<file path="config.mk">
export PLATFORM = ihp-sg13g2
export DESIGN_NAME = ps2_host_tx_flat
export DESIGN_NICKNAME = d
export VERILOG_FILES = /design/src/rtl/ps2_pkg.sv /design/src/rtl/ps2_host_tx_if.sv /design/src/rtl/ps2_sync.sv /design/src/rtl/ps2_host_tx.sv /design/src/flat_wrapper.sv
export SDC_FILE = /design/constraint.sdc
export NUM_CORES = 1
export LEC_CHECK = 0
export BUFFER_PORTS_ARGS = -buffer_cell sg13g2_buf_4
export CORE_MARGIN = 30
export CORE_UTILIZATION = 48
export CTS_CLUSTER_DIAMETER = 100
export DETAILED_ROUTE_END_ITERATION = 8
export GPL_TIMING_DRIVEN = 0
export PLACE_DENSITY = 0.67
export SKIP_CTS_REPAIR_TIMING = 1
export SLEW_MARGIN = 20
export SYNTH_ARGS = -nofsm -noshare
export SYNTH_HDL_FRONTEND = slang
export SYNTH_SLANG_ARGS = --single-unit
export TNS_END_PERCENT = 10
</file>
<file path="constraint.sdc">
create_clock -name clk -period 1.7 [get_ports clk]
set_input_delay 0.255 -clock clk [delete_from_list [all_inputs] [get_ports clk]]
set_output_delay 0.255 -clock clk [all_outputs]
set_load 0.01 [all_outputs]
</file>
<file path="src/rtl/ps2_pkg.sv">
// Shared PS/2 definitions: host-TX state encoding, clock default and line timing.
// Latency: n/a (declarations only).
// Backpressure: n/a.
package ps2_pkg;

    localparam int PS2_SYSTEM_CLOCK = 25_000_000;
    localparam int PS2_INHIBIT_US   = 100;   // clock held low before request-to-send
    localparam int PS2_TIMEOUT_US   = 2000;  // clock release to frame completion

    typedef enum logic [2:0] {
        ST_IDLE,
        ST_INHIBIT,
        ST_REQUEST,
        ST_SEND,
        ST_ACK,
        ST_WAIT_IDLE
    } ps2_tx_state_t;

    // Convert a duration in microseconds into clk cycles.
    function automatic int ps2_cycles(input int clk_hz, input int us);
        return (clk_hz / 1_000_000) * us;
    endfunction

    // PS/2 uses odd parity: the parity bit makes the total count of ones odd.
    function automatic logic odd_parity(input logic [7:0] b);
        return ~^b;
    endfunction

endpackage

</file>
<file path="src/rtl/ps2_host_tx_if.sv">
// Command byte handshake and frame status between the system and the PS/2 transmitter.
// Latency: n/a (wires only).
// Backpressure: tx_valid is honoured only while tx_ready is high.
interface ps2_host_tx_if;

    logic [7:0] tx_data;
    logic       tx_valid;
    logic       tx_ready;
    logic       busy;
    logic       done;
    logic       error;

    modport master (
        output tx_data, tx_valid,
        input  tx_ready, busy, done, error
    );

    modport slave (
        input  tx_data, tx_valid,
        output tx_ready, busy, done, error
    );

endinterface

</file>
<file path="src/rtl/ps2_sync.sv">
// Two-flop synchronizer for one PS/2 line, with a falling-edge strobe.
// Latency: level follows the pin after 2 cycles; fall is combinational from the flops.
// Backpressure: none.
module ps2_sync (
    input  logic clk,
    input  logic rst_n,
    input  logic async_in,
    output logic level,
    output logic fall
);

    logic meta;
    logic sync;
    logic prev;

    // Idle PS/2 lines are high, so reset to 1 to avoid a false edge after reset.
    always_ff @(posedge clk or negedge rst_n) begin
        if (!rst_n) begin
            meta <= 1'b1;
            sync <= 1'b1;
            prev <= 1'b1;
        end else begin
            meta <= async_in;
            sync <= meta;
            prev <= sync;
        end
    end

    assign level = sync;
    assign fall  = prev & ~sync;

endmodule

</file>
<file path="src/rtl/ps2_host_tx.sv">
// Host-to-device PS/2 command transmitter using the inhibit / request-to-send sequence.
// Latency: accept to clock pull-down 1 cycle; data line update 3 cycles after the device clock falls.
// Backpressure: tx_ready only in IDLE; tx_valid is ignored for the whole frame.
module ps2_host_tx
    import ps2_pkg::*;
#(
    parameter int SYSTEM_CLOCK   = PS2_SYSTEM_CLOCK,
    parameter int INHIBIT_CYCLES = ps2_cycles(SYSTEM_CLOCK, PS2_INHIBIT_US),
    parameter int TIMEOUT_CYCLES = ps2_cycles(SYSTEM_CLOCK, PS2_TIMEOUT_US)
) (
    input  logic         clk,
    input  logic         rst_n,
    input  logic         ps2_clk_in,
    input  logic         ps2_data_in,
    output logic         ps2_clk_oe,
    output logic         ps2_data_oe,
    ps2_host_tx_if.slave bus
);

    ps2_tx_state_t state, state_n;
    logic [15:0]   cnt, cnt_n;           // inhibit length, then frame timeout
    logic [3:0]    bit_idx, bit_idx_n;
    logic [8:0]    frame, frame_n;       // {parity, data}
    logic [9:0]    frame_bits;           // {stop, parity, data}, sent LSB first

    logic clk_oe_q, clk_oe_n;
    logic data_oe_q, data_oe_n;
    logic done_q, done_n;
    logic error_q, error_n;
    logic busy_q, busy_n;
    logic tx_ready_q, tx_ready_n;

    logic clk_s, clk_fall;
    logic data_s, data_fall;
    logic unused_data_fall;

    ps2_sync u_sync_clk (
        .clk      (clk),
        .rst_n    (rst_n),
        .async_in (ps2_clk_in),
        .level    (clk_s),
        .fall     (clk_fall)
    );

    ps2_sync u_sync_data (
        .clk      (clk),
        .rst_n    (rst_n),
        .async_in (ps2_data_in),
        .level    (data_s),
        .fall     (data_fall)
    );

    assign unused_data_fall = data_fall;
    assign frame_bits       = {1'b1, frame};

    // State, counters and all outputs are registered from their next values.
    always_ff @(posedge clk or negedge rst_n) begin
        if (!rst_n) begin
            state      <= ST_IDLE;
            cnt        <= '0;
            bit_idx    <= '0;
            frame      <= '0;
            clk_oe_q   <= 1'b0;
            data_oe_q  <= 1'b0;
            done_q     <= 1'b0;
            error_q    <= 1'b0;
            busy_q     <= 1'b0;
            tx_ready_q <= 1'b0;
        end else begin
            state      <= state_n;
            cnt        <= cnt_n;
            bit_idx    <= bit_idx_n;
            frame      <= frame_n;
            clk_oe_q   <= clk_oe_n;
            data_oe_q  <= data_oe_n;
            done_q     <= done_n;
            error_q    <= error_n;
            busy_q     <= busy_n;
            tx_ready_q <= tx_ready_n;
        end
    end

    // Next-state and next-output decode for the request-to-send frame.
    always_comb begin
        state_n   = state;
        cnt_n     = cnt;
        bit_idx_n = bit_idx;
        frame_n   = frame;
        data_oe_n = data_oe_q;
        done_n    = 1'b0;
        error_n   = 1'b0;

        case (state)
            ST_IDLE: begin
                data_oe_n = 1'b0;
                if (bus.tx_valid && tx_ready_q) begin
                    frame_n = {odd_parity(bus.tx_data), bus.tx_data};
                    cnt_n   = '0;
                    state_n = ST_INHIBIT;
                end
            end

            ST_INHIBIT: begin
                data_oe_n = 1'b0;
                if (cnt == 16'(INHIBIT_CYCLES - 1)) begin
                    cnt_n     = '0;
                    data_oe_n = 1'b1;        // start bit, held until the first device clock
                    state_n   = ST_REQUEST;
                end else begin
                    cnt_n = cnt + 16'd1;
                end
            end

            ST_REQUEST: begin
                cnt_n     = '0;
                bit_idx_n = '0;
                state_n   = ST_SEND;
            end

            ST_SEND, ST_ACK, ST_WAIT_IDLE: begin
                // A stuck device must never wedge the link; timeout beats any edge.
                if (cnt == 16'(TIMEOUT_CYCLES - 1)) begin
                    error_n   = 1'b1;
                    data_oe_n = 1'b0;
                    state_n   = ST_IDLE;
                end else begin
                    cnt_n = cnt + 16'd1;
                    if (state == ST_SEND) begin
                        if (clk_fall) begin
                            data_oe_n = ~frame_bits[bit_idx];
                            bit_idx_n = bit_idx + 4'd1;
                            if (bit_idx == 4'd9) begin
                                state_n = ST_ACK;
                            end
                        end
                    end else if (state == ST_ACK) begin
                        data_oe_n = 1'b0;
                        if (clk_fall) begin
                            if (!data_s) begin
                                state_n = ST_WAIT_IDLE;
                            end else begin
                                error_n = 1'b1;
                                state_n = ST_IDLE;
                            end
                        end
                    end else begin
                        if (clk_s && data_s) begin
                            done_n  = 1'b1;
                            state_n = ST_IDLE;
                        end
                    end
                end
            end

            default: begin
                data_oe_n = 1'b0;
                state_n   = ST_IDLE;
            end
        endcase

        clk_oe_n   = (state_n == ST_INHIBIT) || (state_n == ST_REQUEST);
        busy_n     = (state_n != ST_IDLE);
        // Hold off acceptance during the done/error cycle so status is seen first.
        tx_ready_n = (state_n == ST_IDLE) && !done_n && !error_n;
    end

    assign ps2_clk_oe   = clk_oe_q;
    assign ps2_data_oe  = data_oe_q;
    assign bus.tx_ready = tx_ready_q;
    assign bus.busy     = busy_q;
    assign bus.done     = done_q;
    assign bus.error    = error_q;

endmodule

</file>
<file path="src/flat_wrapper.sv">
// flat-port wrapper written by rule: the top's interface ports become plain ports
module ps2_host_tx_flat import ps2_pkg::*;
#(
    parameter int SYSTEM_CLOCK   = PS2_SYSTEM_CLOCK,
    parameter int INHIBIT_CYCLES = ps2_cycles(SYSTEM_CLOCK, PS2_INHIBIT_US),
    parameter int TIMEOUT_CYCLES = ps2_cycles(SYSTEM_CLOCK, PS2_TIMEOUT_US)
)
  (clk, rst_n, ps2_clk_in, ps2_data_in, ps2_clk_oe, ps2_data_oe, bus_tx_data, bus_tx_valid, bus_tx_ready, bus_busy, bus_done, bus_error);
  ps2_host_tx_if bus_i ();
  input  logic clk;
  input  logic rst_n;
  input  logic ps2_clk_in;
  input  logic ps2_data_in;
  output logic ps2_clk_oe;
  output logic ps2_data_oe;
  input wire logic [$bits(bus_i.tx_data)-1:0] bus_tx_data;
  input wire logic [$bits(bus_i.tx_valid)-1:0] bus_tx_valid;
  output wire logic [$bits(bus_i.tx_ready)-1:0] bus_tx_ready;
  output wire logic [$bits(bus_i.busy)-1:0] bus_busy;
  output wire logic [$bits(bus_i.done)-1:0] bus_done;
  output wire logic [$bits(bus_i.error)-1:0] bus_error;
  assign bus_i.tx_data = bus_tx_data;
  assign bus_i.tx_valid = bus_tx_valid;
  assign bus_tx_ready = bus_i.tx_ready;
  assign bus_busy = bus_i.busy;
  assign bus_done = bus_i.done;
  assign bus_error = bus_i.error;
  ps2_host_tx #(.SYSTEM_CLOCK(SYSTEM_CLOCK), .INHIBIT_CYCLES(INHIBIT_CYCLES), .TIMEOUT_CYCLES(TIMEOUT_CYCLES)) u_core (.clk(clk), .rst_n(rst_n), .ps2_clk_in(ps2_clk_in), .ps2_data_in(ps2_data_in), .ps2_clk_oe(ps2_clk_oe), .ps2_data_oe(ps2_data_oe), .bus(bus_i));
endmodule
</file>
==> impl_metrics.env <==
export IMPL_status="completed"
export IMPL_period_needed_ns=1.61
export IMPL_synth_area_top_cells="dfrbpq_1 46%, mux2_1 7.5%, a21oi_1 3.8%, o21ai_1 3.2%, nand2_1 2.5%"
export IMPL_pwr_share_clk=0.242
export IMPL_hold_ws_ns=0.149
export IMPL_cp_end_kind="register"
export IMPL_cp_required_ns=1.81
export IMPL_synth_cells=273
export IMPL_cts_reportedPaths_clkPinSlew_ns=0.05
export IMPL_crit_arrival_ns=1.72
export IMPL_drc=0
export IMPL_drv_fanout=0
export IMPL_rsz0062_at_grt="false"
export IMPL_max_slew_worst_pin_slew_ns=0.389
export IMPL_wl_per_cell_um=26.6
export IMPL_postSynthAreaPerCell_um2=16.8
export IMPL_via_per_inst=6.74
export IMPL_p_sw_frac=0.147
export IMPL_synth_main_ff_cell="dfrbpq_1"
export IMPL_dp_hpwl_um=6560
export IMPL_yosys_warnings=1
export IMPL_yosysSeqAreaShare=0.460
export IMPL_ir_drop_mv=2.66
export IMPL_internal_power_mw=1.56
export IMPL_io_buffers=18
export IMPL_grt_usage=0.0496
export IMPL_r2r_cells=10
export IMPL_min_period_over_period=0.946
export IMPL_power_leakage_nw=275
export IMPL_hp_class="input port to register"
export IMPL_slew_headroom=0.845
export IMPL_criticalPathCategory="register to register"
export IMPL_grt_pass1_wl_um=13900
export IMPL_hold_viol=0
export IMPL_pwr_share_seq=0.728
export IMPL_clk_latency_ns=0.23
export IMPL_finalMaxSlewViolations=0
export IMPL_reg2reg_slack_ns=0.09
export IMPL_yosys_area_share_xor_xnor=0.0222
export IMPL_grt_pass1_vias=2232
export IMPL_p_sw_uw=270
export IMPL_r2r_start="u_core.state[2]$_DFF_PN0_"
export IMPL_netlist_area_um2=4580
export IMPL_antenna_found_initial=0
export IMPL_n_antenna_cell=0
export IMPL_placed_cells=307
export IMPL_drive_above_1_share=0.137
export IMPL_yosys_area_top_type="dfrbpq_1"
export IMPL_max_clock_path_buffers=2
export IMPL_fin_tns_setup_ns=0
export IMPL_cts_tree="built"
export IMPL_ys_ff_latch=43
export IMPL_die_area_um2=24900
export IMPL_ios=19
export IMPL_synth_net_count=286
export IMPL_ys_types=33
export IMPL_yosysTopAreaCellShare=0.460
export IMPL_initial_utilization=0.500
export IMPL_cp_startpoint="u_core.state[2]$_DFF_PN0_"
export IMPL_tap_cells=0
export IMPL_synthTopCellsByCount="43 x dfrbpq_1, 19 x a21oi_1, 19 x mux2_1"
export IMPL_wl_um=8580
export IMPL_coreArea_um2=9160
export IMPL_htree_levels=3
export IMPL_yosysMostFrequentCell="dfrbpq_1"
export IMPL_max_freq_mhz=622
export IMPL_muxShareOfSynthArea=0.0919
export IMPL_layoutNonFillerInstCount=322
export IMPL_power_frac_comb=0.030
export IMPL_crit_end="u_core.cnt[3]$_DFFE_PN0P_"
export IMPL_finClkSkew_ns=0.00617
export IMPL_crit_path_max_fanout=8
export IMPL_crit_path_start_kind="register"
export IMPL_die_width_um=158
export IMPL_die_h_um=158
export IMPL_grt_start_max_net_pins=9
export IMPL_gr_total_overflow=0
export IMPL_drt_initial_drc_count=192
export IMPL_cts_num_sinks=43
export IMPL_synth_compound_area_frac=0.128
export IMPL_synth_comb_area_leader="simple AND/OR/NAND/NOR gates"
export IMPL_power_density_nw_per_um2=357
export IMPL_synthToLayoutAreaGrowth_pct=12.1
export IMPL_clock_root_buffer="buf_4"
export IMPL_timing_rr_end="u_core.cnt[3]$_DFFE_PN0P_"
export IMPL_drtPass1Iterations=4
export IMPL_cts_buffers=9
export IMPL_fillers=515
export IMPL_vias=2170
export IMPL_finalNetCount=332
export IMPL_rows=25
export IMPL_ant_nets=0
export IMPL_place_congestion=0.491
export IMPL_setup_viol=0
export IMPL_drv_cap=0
export IMPL_synthSimpleGateAreaFrac=0.251
## state kept, by name (all words and copies together), names as in the netlist, 3 cells and up
register and count:
u_core.cnt 16, u_core.frame 9, u_core.bit_idx 4, u_core.state 3
## cell type report
| cell class | instances | area, um2 | share of cell area |
|---|---|---|---|
| buffer | 13 | 140 | 0.0272 |
| timing repair buffer | 35 | 388 | 0.0756 |
| multi-input combinational | 203 | 2260 | 0.441 |
| clock buffer | 9 | 131 | 0.0255 |
| clock inverter | 5 | 27.2 | 0.00530 |
| sequential | 43 | 2110 | 0.410 |
| inverter | 14 | 76.2 | 0.0148 |
## metal layers
| metal | track usage | wire length (um) |
|---|---|---|
| Metal5 | 0 | 0 |
| Metal4 | 0.00111 | 383 |
| Metal3 | 0.0849 | 4090 |
| Metal2 | 0.116 | 4110 |
## layout by cell type, fill, tap and decap left out, drive strengths merged
cell type / count
nand2: 16
nor2: 16
nor2b: 12
nor4: 6
a21oi: 22
nand3b: 2
mux4: 2
nand4: 6
buf: 57
inv: 19
xnor2: 7
nor3: 11
a22oi: 3
and2: 10
o21ai: 16
or4: 2
nand2b: 9
dfrbpq: 43
or2: 7
and4: 4
mux2: 19
a221oi: 7
and3: 2
a21o: 7
or3: 7
nand3: 10
## metrics by stage
stage	power [mW]	area, um2	setup slack (ns)	utilization
6_report	1.83	5130	0.0918	0.560
2_1_floorplan	1.37	4580	0.469	-
4_1_cts	1.85	5110	-0.0447	0.558
3_3_place_gp	1.40	4840	0.214	0.528
3_5_place_dp	1.41	4960	-0.0219	0.541
5_1_grt	1.89	5130	0.0206	0.560
## logic make-up after synthesis
kind of cell              Yosys count
AOI/OAI and AO/OA                  55
DFF                                43
buffers and inverters              27
muxes                              21
xor gates and xnor gates            7
and+or+nand+nor                   120
## worst min-delay path by stage
stage,startpoint,cells after the start,to
finish,ps2_clk_in,2,u_core.u_sync_clk.meta$_DFF_PN1_
global route,ps2_clk_in,2,u_core.u_sync_clk.meta$_DFF_PN1_
CTS,ps2_clk_in,2,u_core.u_sync_clk.meta$_DFF_PN1_
detailed placement,u_core.u_sync_clk.meta$_DFF_PN1_,0,u_core.u_sync_clk.level$_DFF_PN1_
global placement,u_core.u_sync_clk.meta$_DFF_PN1_,0,u_core.u_sync_clk.level$_DFF_PN1_
floorplan,u_core.u_sync_clk.meta$_DFF_PN1_,0,u_core.u_sync_clk.level$_DFF_PN1_
## power groups by stage
stage	clock network, mW	registers (mW)	logic (mW)
floorplan	0	1.35	0.0198
global placement	0	1.35	0.0512
detailed placement	0	1.35	0.0567
CTS	0.458	1.33	0.0566
global route	0.492	1.33	0.0608
finish	0.443	1.34	0.0557
## critical path, stage by stage (launching register included)
cell and delay [ns]:
dfrbpq_1 0.18, buf_2 0.07, buf_1 0.16, nor2b_2 0.19
a21oi_2 0.07, buf_2 0.14, a21o_2 0.18, buf_8 0.09
buf_2 0.12, a21oi_1 0.12, mux2_1 0.18
(Power assumes the default switching activity.)
